===== config.mk =====
export PLATFORM = asap7
export DESIGN_NAME = sig_credit_rx
export DESIGN_NICKNAME = d
export VERILOG_FILES = /design/src/rtl/sig_credit_rx.sv
export SDC_FILE = /design/constraint.sdc
export NUM_CORES = 1
export LEC_CHECK = 0
export BUFFER_PORTS_ARGS = -buffer_cell BUFx4_ASAP7_75t_R
export CAP_MARGIN = 20
export CORE_MARGIN = 1
export CORE_UTILIZATION = 50
export CORNER = BC
export DETAILED_ROUTE_END_ITERATION = 10
export PLACE_DENSITY = 0.84
export SLEW_MARGIN = 25
export SYNTH_ARGS = -nofsm -noshare
export SYNTH_HDL_FRONTEND = slang
export SYNTH_SLANG_ARGS = --single-unit

===== constraint.sdc =====
# times in ps, capacitances in fF
create_clock -name clk -period 172 [get_ports clk]
set_clock_uncertainty 10 [all_clocks]
set_input_delay 17.2 -clock clk [delete_from_list [all_inputs] [get_ports clk]]
set_output_delay 17.2 -clock clk [all_outputs]
set_load 5 [all_outputs]

===== src/rtl/sig_credit_rx.sv =====
// Credit-based receive buffer: valid-only input beats land in a DEPTH-entry FIFO, drain over valid/ready,
// and every freed entry returns one credit pulse. Define SIG_CREDIT_RX_BYPASS_EN for a zero-latency empty bypass.
module sig_credit_rx #(
    parameter int WIDTH = 1,
    parameter int DEPTH = 4
) (
    input  logic                         clk,
    input  logic                         rst,
    input  logic                         sig_in_vld,
    input  logic [WIDTH-1:0]             sig_in,
    output logic                         sig_out_vld,
    input  logic                         sig_out_rdy,
    output logic [WIDTH-1:0]             sig_out,
    output logic                         crd_ret,
    output logic [$clog2(DEPTH+1)-1:0]   level,
    output logic                         ovf_err
);

    localparam int LW = $clog2(DEPTH + 1);
    localparam int PW = $clog2(DEPTH);
    localparam logic [LW-1:0] FULL = LW'(DEPTH);
    localparam logic [PW-1:0] LAST = PW'(DEPTH - 1);

    logic [WIDTH-1:0] mem_q [DEPTH];
    logic [WIDTH-1:0] mem_d [DEPTH];
    logic [PW-1:0]    wr_ptr_q, wr_ptr_d;
    logic [PW-1:0]    rd_ptr_q, rd_ptr_d;
    logic [LW-1:0]    level_q, level_d;
    logic             crd_ret_q, crd_ret_d;
    logic             ovf_err_q, ovf_err_d;

    logic pop;
    logic pop_mem;
    logic push;
    logic byp_take;
    logic overflow;

    // Explicit compare so non-power-of-two depths wrap correctly.
    function automatic logic [PW-1:0] ptr_inc(input logic [PW-1:0] p);
        return (p == LAST) ? '0 : p + 1'b1;
    endfunction

    always_comb begin
`ifdef SIG_CREDIT_RX_BYPASS_EN
        if (level_q == '0) begin
            sig_out_vld = sig_in_vld;
            sig_out     = sig_in;
        end else begin
            sig_out_vld = 1'b1;
            sig_out     = mem_q[rd_ptr_q];
        end
        byp_take = (level_q == '0) && sig_in_vld && sig_out_rdy;
`else
        sig_out_vld = (level_q != '0);
        sig_out     = mem_q[rd_ptr_q];
        byp_take    = 1'b0;
`endif
    end

    // A bypassed beat counts as a pop for credit purposes but never touches the array.
    always_comb begin
        pop      = sig_out_vld && sig_out_rdy;
        pop_mem  = pop && !byp_take;
        push     = sig_in_vld && ((level_q != FULL) || pop_mem) && !byp_take;
        overflow = sig_in_vld && (level_q == FULL) && !pop;
    end

    always_comb begin
        mem_d    = mem_q;
        wr_ptr_d = wr_ptr_q;
        rd_ptr_d = rd_ptr_q;
        level_d  = level_q;
        if (push) begin
            mem_d[wr_ptr_q] = sig_in;
            wr_ptr_d        = ptr_inc(wr_ptr_q);
        end
        if (pop_mem) begin
            rd_ptr_d = ptr_inc(rd_ptr_q);
        end
        case ({push, pop_mem})
            2'b10:   level_d = level_q + 1'b1;
            2'b01:   level_d = level_q - 1'b1;
            default: level_d = level_q;
        endcase
        crd_ret_d = pop;
        ovf_err_d = ovf_err_q || overflow;
    end

    always_ff @(posedge clk) begin
        if (rst) begin
            for (int i = 0; i < DEPTH; i++) begin
                mem_q[i] <= '0;
            end
            wr_ptr_q  <= '0;
            rd_ptr_q  <= '0;
            level_q   <= '0;
            crd_ret_q <= 1'b0;
            ovf_err_q <= 1'b0;
        end else begin
            mem_q     <= mem_d;
            wr_ptr_q  <= wr_ptr_d;
            rd_ptr_q  <= rd_ptr_d;
            level_q   <= level_d;
            crd_ret_q <= crd_ret_d;
            ovf_err_q <= ovf_err_d;
        end
    end

    assign crd_ret = crd_ret_q;
    assign level   = level_q;
    assign ovf_err = ovf_err_q;

endmodule


==> reports/metrics.json, run 1 <==
{
  "hold_path_startpoint": {"value": "sig_in"},
  "maxCapViolations": {"value": 0},
  "max_stage_delay": {"value": 50, "unit": "ps"},
  "die_height": {"value": 6.67, "unit": "um"},
  "floorplan.die_area": {"value": 44.5, "unit": "um2"},
  "maxSlewHeadroom": {"value": 85.1, "unit": "%"},
  "clkSinkCount": {"value": 13},
  "synth-seq-cells": {"value": 13},
  "first_global_vias": {"value": 789},
  "m3_usage": {"value": 10.7, "unit": "%"},
  "cp.buffers_inverters": {"value": 1},
  "routabilityCongestion": {"value": 0.484},
  "timing.final.crit_period": {"value": 173, "unit": "ps"},
  "fin_tns_setup": {"value": -0.822, "unit": "ps"},
  "drt_first_pass_iters": {"value": 2},
  "pin_slew_with_the_least_headroom_to_its_limit": {"value": 47.7, "unit": "ps"},
  "r2r_setup_slack": {"value": 8, "unit": "ps"},
  "worst-endpoint-required": {"value": 145, "unit": "ps"},
  "clkTransAtPathRegs": {"value": 17, "unit": "ps"},
  "vias_per_cell": {"value": 5.38},
  "drt-total-wl": {"value": 167, "unit": "um"},
  "run_status": {"value": "complete, but fails checks"},
  "global_route.usage.total": {"value": 5.23, "unit": "%"},
  "core.rowCount": {"value": 17},
  "dieWidth": {"value": 6.67, "unit": "um"},
  "cts_max_path_buffers": {"value": 2},
  "synthToLayoutAreaGrowth": {"value": 25.0, "unit": "%"},
  "grt_setup_unrepaired": {"value": "yes"},
  "vdd_ir_drop_max": {"value": 5.12, "unit": "mV"},
  "path_max_fanout": {"value": 5},
  "grt_max_degree": {"value": 11},
  "worstPathArrival": {"value": 146, "unit": "ps"},
  "comb_power_share": {"value": 26.2, "unit": "%"},
  "ys_seq_area_share": {"value": 34.7, "unit": "%"},
  "seq_power_share": {"value": 48.4, "unit": "%"},
  "setup.worst_path.class": {"value": "reg -> out"},
  "power_frac_clock": {"value": 25.3, "unit": "%"},
  "yosys_synthesis_warning_count": {"value": 1},
  "endpoint_kind": {"value": "output port"},
  "ff_to_ff_end": {"value": "wr_ptr_q[1]"},
  "cts_made_buffers": {"value": 3},
  "commonest_cells_after_routing_fill_and_taps_aside": {"value": "INVx1_ASAP7_75t_R (12), BUFx4_ASAP7_75t_R (10), DFFHQNx1_ASAP7_75t_R (9)"},
  "slowest_stage": {"value": "DFFHQNx2_ASAP7_75t_R"},
  "port-buffer-count": {"value": 11},
  "grt_util_m4": {"value": 0.875, "unit": "%"},
  "nNetsFinal": {"value": 114},
  "worst_hold_path_cell_count": {"value": 2},
  "io_pins": {"value": 12},
  "failed_checks": {"value": "setup timing"},
  "grt_first_pass_wirelength": {"value": 300, "unit": "um"},
  "worst_hold_path_type": {"value": "in -> reg"},
  "max_freq": {"value": 5790, "unit": "MHz"},
  "setup_viol": {"value": 1},
  "core_area": {"value": 21.3, "unit": "um2"},
  "critical_path.top_delay_family": {"value": "flip-flops"},
  "drt-initial-drc-count": {"value": 20},
  "ff_to_ff_path_depth": {"value": 5},
  "clock_latency": {"value": 30, "unit": "ps"},
  "post_route_cells_drive_above_1_share": {"value": 44.4, "unit": "%"},
  "timing.critical_path.depth": {"value": 4},
  "gr-total-overflow": {"value": 0},
  "start_kind": {"value": "flop"},
  "total_switching_power": {"value": 0.0774, "unit": "mW"},
  "hold_ws": {"value": 3.55, "unit": "ps"},
  "post_synth_instance_area": {"value": 10.9, "unit": "um2"},
  "start_util": {"value": 51.2, "unit": "%"},
  "static-leakage-power": {"value": 9.09, "unit": "nW"},
  "final_antenna_net_count": {"value": 0},
  "yosys.cell_types.count": {"value": 26},
  "cts_h_tree_depth": {"value": 1},
  "clock_tree_root": {"value": "BUFx2_ASAP7_75t_R"},
  "synthCells": {"value": 87},
  "grt_most_used_layer": {"value": "M2"},
  "layout.cells.most_common": {"value": "INVx1_ASAP7_75t_R"},
  "wl_per_cell": {"value": 1.18, "unit": "um"},
  "critical_path.cell_chain": {"value": "NAND2x1, OA211x2, AO21x1, BUFx6f"},
  "drc": {"value": 0},
  "cts_tree": {"value": "done"},
  "p_int": {"value": 0.190, "unit": "mW"},
  "timing.hold.worst_endpoint": {"value": "mem_q[0]"},
  "hold_violations": {"value": 0},
  "power_density": {"value": 19600, "unit": "mW/mm2"},
  "antenna_cells_inserted": {"value": 0},
  "dpl.hpwl": {"value": 131, "unit": "um"},
  "worst_r2r_startpoint": {"value": "level[1]"},
  "synth_fp_nets": {"value": 92},
  "synth_area_per_cell": {"value": 0.126, "unit": "um2"},
  "postLayoutSetupSlackWorst": {"value": -0.822, "unit": "ps"},
  "final_core_util": {"value": 64.0, "unit": "%"},
  "vias": {"value": 764},
  "p_sw_share": {"value": 29.0, "unit": "%"},
  "report.final.slew_viol_count": {"value": 0},
  "layout_worst_path_cycle_share": {"value": 100, "unit": "%"},
  "globalRoutem2Util": {"value": 11.0, "unit": "%"}
}
[worst register-to-register path, stage delays in order (launching register included)]
cell,delay (ps)
DFFHQNx2_ASAP7_75t_R,54
BUFx3_ASAP7_75t_R,19
NAND2x1_ASAP7_75t_R,10
OA211x2_ASAP7_75t_R,27
OR2x4_ASAP7_75t_R,20
AND3x1_ASAP7_75t_R,18
[kinds of logic after synthesis]
family | Yosys count | share of synthesized area [%]
AOI/OAI and AO/OA | 19 | 18.8
xor gates and xnor gates | 3 | 4.41
buffers and inverters | 19 | 12.1
DFF | 13 | 34.7
and+or+nand+nor | 33 | 29.9
[state kept, by name (all words and copies together), names as in the netlist]
register,flops
mem_q,4
level,3
rd_ptr_q,2
wr_ptr_q,2
crd_ret,1
ovf_err,1
[metrics by stage]
stage | cells | setup slack (ps) | total power, mW | instance area (um2)
2_1_floorplan | 87 | 12.5 | 0.186 | 10.9
3_3_place_gp | 132 | 12.7 | 0.200 | 12.8
3_5_place_dp | 132 | 12.1 | 0.201 | 12.8
4_1_cts | 140 | -1.58 | 0.268 | 13.4
5_1_grt | 142 | -4.46 | 0.275 | 13.6
6_report | 142 | -0.822 | 0.267 | 13.6
[per-layer routing]
layer | routed length [um] | vias to the layer above
M1 | - | 332
M2 | 65 | 399
M4 | 9 | 7
M3 | 84 | 26
M5 | 7 | 0
M7 | 0 | -
M6 | 0 | 0
[timing repair]
item,4_1_cts,5_1_grt
setup buffers,1,2
endpoints found under the setup margin,1,3
hold buffers,3,1
pin swaps,0,1
resized for setup,4,3
endpoints found under the hold margin,4,1
[layout make-up]
| type | instances | area, um2 |
|---|---|---|
| well taps | 34 | 0.991 |
| flip-flops and latches | 13 | 3.85 |
| fillers | 110 | 7.67 |
| multi-input cells | 55 | 5.80 |
| clock buffers | 4 | 0.292 |
| repair buffers | 22 | 2.07 |
| inverters | 14 | 0.642 |
[cell usage after synthesis, drive strengths merged]
cell / number / area (um2)
INV: 14 / 0.627
DFFHQN: 13 / 3.79
AO21: 8 / 0.700
AND3: 7 / 0.612
NAND2: 6 / 0.525
BUF: 5 / 0.700
OR3: 5 / 0.437
AND2: 4 / 0.350
OA211: 4 / 0.467
NOR2: 3 / 0.262
OAI21: 3 / 0.350
OR2: 2 / 0.204
OR4: 2 / 0.204
XNOR2: 2 / 0.321
AND4: 1 / 0.102
AND5: 1 / 0.117
AOI211: 1 / 0.175
AOI21: 1 / 0.117
NAND3: 1 / 0.292
NOR3: 1 / 0.160
OA21: 1 / 0.102
OA33: 1 / 0.146
XOR2: 1 / 0.160
[worst max path at each step]
stage | start | to | slack [ps]
5_1_grt | rd_ptr_q[1] | sig_out | -4
3_3_place_gp | level[0] | level[1] | 13
4_1_cts | rd_ptr_q[1] | sig_out | -2
6_report | rd_ptr_q[1] | sig_out | -0.8
2_1_floorplan | level[1] | rd_ptr_q[1] | 13
3_5_place_dp | level[0] | level[1] | 12
[power groups by stage]
stage | combinational (mW) | sequential, mW | clock, mW
3_3_place_gp | 0.0670 | 0.133 | 0
5_1_grt | 0.0732 | 0.130 | 0.0724
3_5_place_dp | 0.0676 | 0.133 | 0
6_report | 0.0701 | 0.129 | 0.0676
4_1_cts | 0.0707 | 0.129 | 0.0682
2_1_floorplan | 0.0550 | 0.131 | 0
Note: power is estimated with default switching activity, not from simulation.
==> run 2, diff against run 1 <==
--- a/config.mk
+++ b/config.mk
@@ -10,6 +10,7 @@
 export CORE_MARGIN = 1
 export CORE_UTILIZATION = 50
 export CORNER = BC
+export CTS_BUF_LIST = BUFx16f_ASAP7_75t_R
 export DETAILED_ROUTE_END_ITERATION = 10
 export PLACE_DENSITY = 0.84
 export SLEW_MARGIN = 25
==> reports/metrics.json, run 2 (synthesis gave the netlist of run 1 again) <==
{
  "run_status": {"value": "finished clean"},
  "comb_power_share": {"value": 16.7, "unit": "%"},
  "total_power": {"value": 0.411, "unit": "mW"},
  "vias": {"value": 763},
  "vdd_ir_drop_max": {"value": 12.2, "unit": "mV"},
  "largest_register_ffs": {"value": 4},
  "clock_tree_root": {"value": "BUFx16f_ASAP7_75t_R"},
  "max_freq": {"value": 5980, "unit": "MHz"},
  "clkTransAtPathRegs": {"value": 6, "unit": "ps"},
  "cts_max_path_buffers": {"value": 2},
  "grt_max_degree": {"value": 11},
  "setup.worst_path.class": {"value": "reg -> out"},
  "core.rowCount": {"value": 17},
  "start_util": {"value": 51.2, "unit": "%"},
  "global_route.usage.total": {"value": 5.25, "unit": "%"},
  "power_density": {"value": 29400, "unit": "mW/mm2"},
  "p_int": {"value": 0.319, "unit": "mW"},
  "hold_violations": {"value": 0},
  "post_route_cells_drive_above_1_share": {"value": 38.5, "unit": "%"},
  "top_register": {"value": "mem_q"},
  "p_sw_share": {"value": 22.3, "unit": "%"},
  "clkSinkCount": {"value": 13},
  "maxCapViolations": {"value": 0},
  "die_height": {"value": 6.67, "unit": "um"},
  "fin_tns_setup": {"value": 0, "unit": "ps"},
  "layout_worst_path_cycle_share": {"value": 97.2, "unit": "%"},
  "commonest_cells_after_routing_fill_and_taps_aside": {"value": "INVx1_ASAP7_75t_R (13), DFFHQNx1_ASAP7_75t_R (12), BUFx4_ASAP7_75t_R (10)"},
  "seq_power_share": {"value": 31.9, "unit": "%"},
  "report.final.slew_viol_count": {"value": 0},
  "top_layer": {"value": "M5"},
  "endpoint_kind": {"value": "output port"},
  "worst-endpoint-required": {"value": 145, "unit": "ps"},
  "static-leakage-power": {"value": 9.37, "unit": "nW"},
  "timing.final.crit_period": {"value": 167, "unit": "ps"},
  "worstPathArrival": {"value": 140, "unit": "ps"},
  "worst_hold_path_type": {"value": "in -> reg"},
  "fin_area": {"value": 14.0, "unit": "um2"},
  "pin_slew_with_the_least_headroom_to_its_limit": {"value": 46.5, "unit": "ps"},
  "cts_h_tree_depth": {"value": 1},
  "io_pins": {"value": 12},
  "drc": {"value": 0},
  "maxSlewHeadroom": {"value": 85.5, "unit": "%"},
  "power_frac_clock": {"value": 51.4, "unit": "%"},
  "nNetsFinal": {"value": 110},
  "routabilityCongestion": {"value": 0.484},
  "drt-initial-drc-count": {"value": 7},
  "cts_made_buffers": {"value": 3},
  "clock_latency": {"value": 27, "unit": "ps"},
  "core_area": {"value": 21.3, "unit": "um2"},
  "dpl.hpwl": {"value": 131, "unit": "um"},
  "dieWidth": {"value": 6.67, "unit": "um"},
  "floorplan.die_area": {"value": 44.5, "unit": "um2"},
  "start_kind": {"value": "flop"},
  "layout.cells.most_common": {"value": "INVx1_ASAP7_75t_R"},
  "grt_setup_unrepaired": {"value": "no"},
  "drt_first_pass_iters": {"value": 4},
  "vias_per_cell": {"value": 5.53},
  "port-buffer-count": {"value": 11},
  "path_max_fanout": {"value": 5},
  "first_global_vias": {"value": 791},
  "total_switching_power": {"value": 0.0916, "unit": "mW"},
  "detailroute.wirelength.m4": {"value": 12, "unit": "um"},
  "drt-total-wl": {"value": 164, "unit": "um"},
  "m3_length": {"value": 84, "unit": "um"},
  "detailed_place.area": {"value": 12.8, "unit": "um2"},
  "synthToLayoutAreaGrowth": {"value": 28.0, "unit": "%"},
  "antenna_cells_inserted": {"value": 0},
  "grt_first_pass_wirelength": {"value": 296, "unit": "um"},
  "wl_per_cell": {"value": 1.19, "unit": "um"},
  "m2_length": {"value": 59, "unit": "um"},
  "setup_viol": {"value": 0},
  "gr-total-overflow": {"value": 0},
  "cts_tree": {"value": "done"},
  "final_antenna_net_count": {"value": 0}
}
run 2: routing by layer:
metal | up-vias | track usage [%]
M2 | 410 | 10.6
M4 | 7 | 1.07
M7 | - | 0
M3 | 22 | 10.8
M1 | 324 | -
M6 | 0 | 0
M5 | 0 | 3.28
run 2: metrics by stage:
| stage | setup slack (ps) | hold slack, ps | utilization (%) | std cells |
|---|---|---|---|---|
| 6_report | 4.75 | 5.31 | 65.6 | 138 |
| 5_1_grt | 2.17 | 4.50 | 65.6 | 138 |
| 2_1_floorplan | 12.5 | 2.46 | - | 87 |
| 3_3_place_gp | 12.7 | 22.4 | 59.9 | 132 |
| 4_1_cts | 0.180 | 4.07 | 65.5 | 138 |
| 3_5_place_dp | 12.1 | 23.0 | 59.9 | 132 |
run 2: final cells by class:
type | instances | area [um2]
clock buffer | 3 | 0.962
inverter | 14 | 0.642
timing repair buffer | 18 | 1.74
multi-input combinational | 55 | 5.80
sequential | 13 | 3.81
tap | 34 | 0.991
clock inverter | 1 | 0.0437
fill | 99 | 7.33
run 2: path summary, 6_finish.rpt:
check              startpoint          end  slack, ps  depth (start not counted)
hold reg to reg      mem_q[3]     mem_q[3]         36                          2
setup / recovery  rd_ptr_q[1]      sig_out          5                          4
hold / removal    sig_out_rdy      crd_ret          5                          2
setup reg to reg     level[1]  wr_ptr_q[1]         15                          4
run 2: power by group through the flow:
stage / Sequential, mW / Clock [mW] / Combinational [mW]
after floorplan: 0.131 / 0 / 0.0550
after global placement: 0.133 / 0 / 0.0670
after detailed placement: 0.133 / 0 / 0.0676
after CTS: 0.131 / 0.212 / 0.0687
after global routing: 0.132 / 0.216 / 0.0718
final: 0.131 / 0.211 / 0.0687
run 2: worst max-delay path, cell delays in order, from the launching register on:
cell and delay (ps):
DFFHQNx2_ASAP7_75t_R 47, NAND2x1_ASAP7_75t_R 8, OA211x2_ASAP7_75t_R 25, AO21x1_ASAP7_75t_R 17, BUFx4f_ASAP7_75t_R 16
run 2: timing repair:
action / in CTS / in global routing
setup buffers: 1 / 0
hold buffers: 1 / 0
setup endpoints to repair: 1 / 1
resized for setup: 2 / 1
hold endpoints to repair: 3 / 0
==> run 3, diff against run 2 <==
--- a/config.mk
+++ b/config.mk
@@ -7,12 +7,14 @@
 export LEC_CHECK = 0
 export BUFFER_PORTS_ARGS = -buffer_cell BUFx4_ASAP7_75t_R
 export CAP_MARGIN = 20
+export CELL_PAD_IN_SITES_DETAIL_PLACEMENT = 1
+export CELL_PAD_IN_SITES_GLOBAL_PLACEMENT = 2
 export CORE_MARGIN = 1
-export CORE_UTILIZATION = 50
+export CORE_UTILIZATION = 36
 export CORNER = BC
 export CTS_BUF_LIST = BUFx16f_ASAP7_75t_R
 export DETAILED_ROUTE_END_ITERATION = 10
-export PLACE_DENSITY = 0.84
+export PLACE_DENSITY = 0.91
 export SLEW_MARGIN = 25
 export SYNTH_ARGS = -nofsm -noshare
 export SYNTH_HDL_FRONTEND = slang
==> reports/metrics.json, run 3 (synthesis gave the netlist of run 1 again) <==
{
  "cp-startpoint": {"value": "rd_ptr_q[1]"},
  "worst-endpoint-required": {"value": 145, "unit": "ps"},
  "hold_violations": {"value": 0},
  "grt_max_degree": {"value": 11},
  "vias": {"value": 756},
  "ff_to_ff_path_depth": {"value": 4},
  "setup_viol": {"value": 0},
  "worstPathArrival": {"value": 142, "unit": "ps"},
  "post_route_cells_drive_above_1_share": {"value": 36.6, "unit": "%"},
  "drt_first_pass_iters": {"value": 2},
  "worst_r2r_startpoint": {"value": "level[2]"},
  "vias_per_cell": {"value": 5.36},
  "worst_hold_path_type": {"value": "in -> reg"},
  "m2_length": {"value": 77, "unit": "um"},
  "ff_to_ff_end": {"value": "wr_ptr_q[0]"},
  "clkTransAtPathRegs": {"value": 7, "unit": "ps"},
  "timing.hold.worst_endpoint": {"value": "crd_ret"},
  "detailroute.wirelength.m4": {"value": 10, "unit": "um"},
  "seq_power_share": {"value": 32.3, "unit": "%"},
  "run_status": {"value": "finished clean"},
  "clkSinkCount": {"value": 13},
  "hold_ws": {"value": 3.76, "unit": "ps"},
  "comb_power_share": {"value": 15.9, "unit": "%"},
  "antenna_cells_inserted": {"value": 0},
  "dieWidth": {"value": 7.51, "unit": "um"},
  "endpoint_kind": {"value": "output port"},
  "total_switching_power": {"value": 0.0927, "unit": "mW"},
  "m3_length": {"value": 90, "unit": "um"},
  "path_max_fanout": {"value": 5},
  "floorplan.die_area": {"value": 56.4, "unit": "um2"},
  "grt_setup_unrepaired": {"value": "no"},
  "clock_tree_root": {"value": "BUFx16f_ASAP7_75t_R"},
  "power_density": {"value": 29500, "unit": "mW/mm2"},
  "nNetsFinal": {"value": 107},
  "synthToLayoutAreaGrowth": {"value": 27.2, "unit": "%"},
  "drt-initial-drc-count": {"value": 3},
  "vdd_ir_drop_max": {"value": 14.4, "unit": "mV"},
  "core_area": {"value": 29.5, "unit": "um2"},
  "p_sw_share": {"value": 22.6, "unit": "%"},
  "first_global_vias": {"value": 780},
  "drt-total-wl": {"value": 188, "unit": "um"},
  "fillCellCount": {"value": 199},
  "r2r_setup_slack": {"value": 13, "unit": "ps"},
  "drc": {"value": 0},
  "static-leakage-power": {"value": 9.06, "unit": "nW"},
  "final_antenna_net_count": {"value": 0},
  "setup.worst_path.class": {"value": "reg -> out"},
  "grt_first_pass_wirelength": {"value": 337, "unit": "um"},
  "top_register": {"value": "mem_q"},
  "pin_slew_with_the_least_headroom_to_its_limit": {"value": 48.9, "unit": "ps"},
  "post_cts_setup_repair_buffer_count": {"value": 0},
  "cts_tree": {"value": "done"},
  "layout_worst_path_cycle_share": {"value": 98.6, "unit": "%"},
  "clock_latency": {"value": 27, "unit": "ps"},
  "cts_made_buffers": {"value": 3},
  "dpl.hpwl": {"value": 142, "unit": "um"},
  "start_kind": {"value": "flop"},
  "power_frac_clock": {"value": 51.9, "unit": "%"},
  "commonest_cells_after_routing_fill_and_taps_aside": {"value": "INVx1_ASAP7_75t_R (13), DFFHQNx1_ASAP7_75t_R (12), BUFx4_ASAP7_75t_R (10)"},
  "max_freq": {"value": 5890, "unit": "MHz"},
  "global_route.usage.total": {"value": 4.54, "unit": "%"},
  "cts_max_path_buffers": {"value": 2},
  "start_util": {"value": 37.1, "unit": "%"},
  "worst_hold_path_cell_count": {"value": 2},
  "routabilityCongestion": {"value": 0.471},
  "largest_register_ffs": {"value": 4},
  "layout.cells.most_common": {"value": "INVx1_ASAP7_75t_R"},
  "report.final.slew_viol_count": {"value": 0},
  "core.rowCount": {"value": 20},
  "hold_path_startpoint": {"value": "sig_out_rdy"},
  "die_height": {"value": 7.51, "unit": "um"},
  "io_pins": {"value": 12},
  "p_int": {"value": 0.317, "unit": "mW"},
  "maxCapViolations": {"value": 0},
  "timing.final.crit_period": {"value": 170, "unit": "ps"},
  "gr-total-overflow": {"value": 0},
  "wl_per_cell": {"value": 1.33, "unit": "um"},
  "cts_h_tree_depth": {"value": 1},
  "fin_tns_setup": {"value": 0, "unit": "ps"},
  "maxSlewHeadroom": {"value": 84.7, "unit": "%"},
  "port-buffer-count": {"value": 11}
}
run 3: area by class of cell:
cell class,instances,area [um2],share of cell area [%]
clock buffers,3,0.962,6.93
clock inverters,1,0.0437,0.315
inverters,14,0.642,4.62
multi-input cells,55,5.80,41.8
flip-flops and latches,13,3.81,27.4
well taps,40,1.17,8.39
repair buffers,15,1.47,10.6
run 3: worst max-delay path, stage by stage, from the launching register on:
cell                  delay [ps]
DFFHQNx2_ASAP7_75t_R          48
NAND2x1_ASAP7_75t_R            8
OA211x2_ASAP7_75t_R           26
AO21x1_ASAP7_75t_R            17
BUFx4f_ASAP7_75t_R            16
run 3: repair_timing:
item	CTS	global route
hold buffers	1	0
resized for setup	2	1
endpoints found under the setup margin	1	1
hold endpoints to repair	3	0
run 3: power by group through the flow:
stage	clock [mW]	combinational, mW	sequential, mW
global route	0.218	0.0681	0.132
global placement	0	0.0640	0.134
floorplan	0	0.0550	0.131
detailed placement	0	0.0643	0.134
CTS	0.213	0.0655	0.132
finish	0.212	0.0650	0.132
run 3: how the worst max path moves through the flow:
stage | to | slack, ps
2_1_floorplan | rd_ptr_q[1] | 13
3_3_place_gp | wr_ptr_q[0] | 11
3_5_place_dp | rd_ptr_q[1] | 9
4_1_cts | sig_out | 2
5_1_grt | sig_out | 0.3
6_report | sig_out | 2
run 3: metal layers:
| layer | vias to the layer above | GRT usage [%] | share of wire [%] |
|---|---|---|---|
| M1 | 318 | - | - |
| M2 | 392 | 9.85 | 41 |
| M3 | 35 | 8.63 | 48 |
| M4 | 11 | 1.16 | 5.3 |
| M5 | 0 | 2.59 | 4.8 |
| M6 | 0 | 0 | 0 |
| M7 | - | 0 | 0 |
run 3: through the flow:
| step | area (um2) | setup WS (ps) | power, mW | util, % | std cells |
|---|---|---|---|---|---|
| final | 13.9 | 2.36 | 0.409 | 47.2 | 141 |
| after global routing | 13.9 | 0.326 | 0.418 | 47.2 | 141 |
| after CTS | 13.9 | 1.80 | 0.411 | 47.1 | 141 |
| after detailed placement | 12.8 | 9.37 | 0.198 | 43.4 | 136 |
| after global placement | 12.8 | 11.3 | 0.198 | 43.4 | 136 |
| after floorplan | 10.9 | 12.5 | 0.186 | - | 87 |
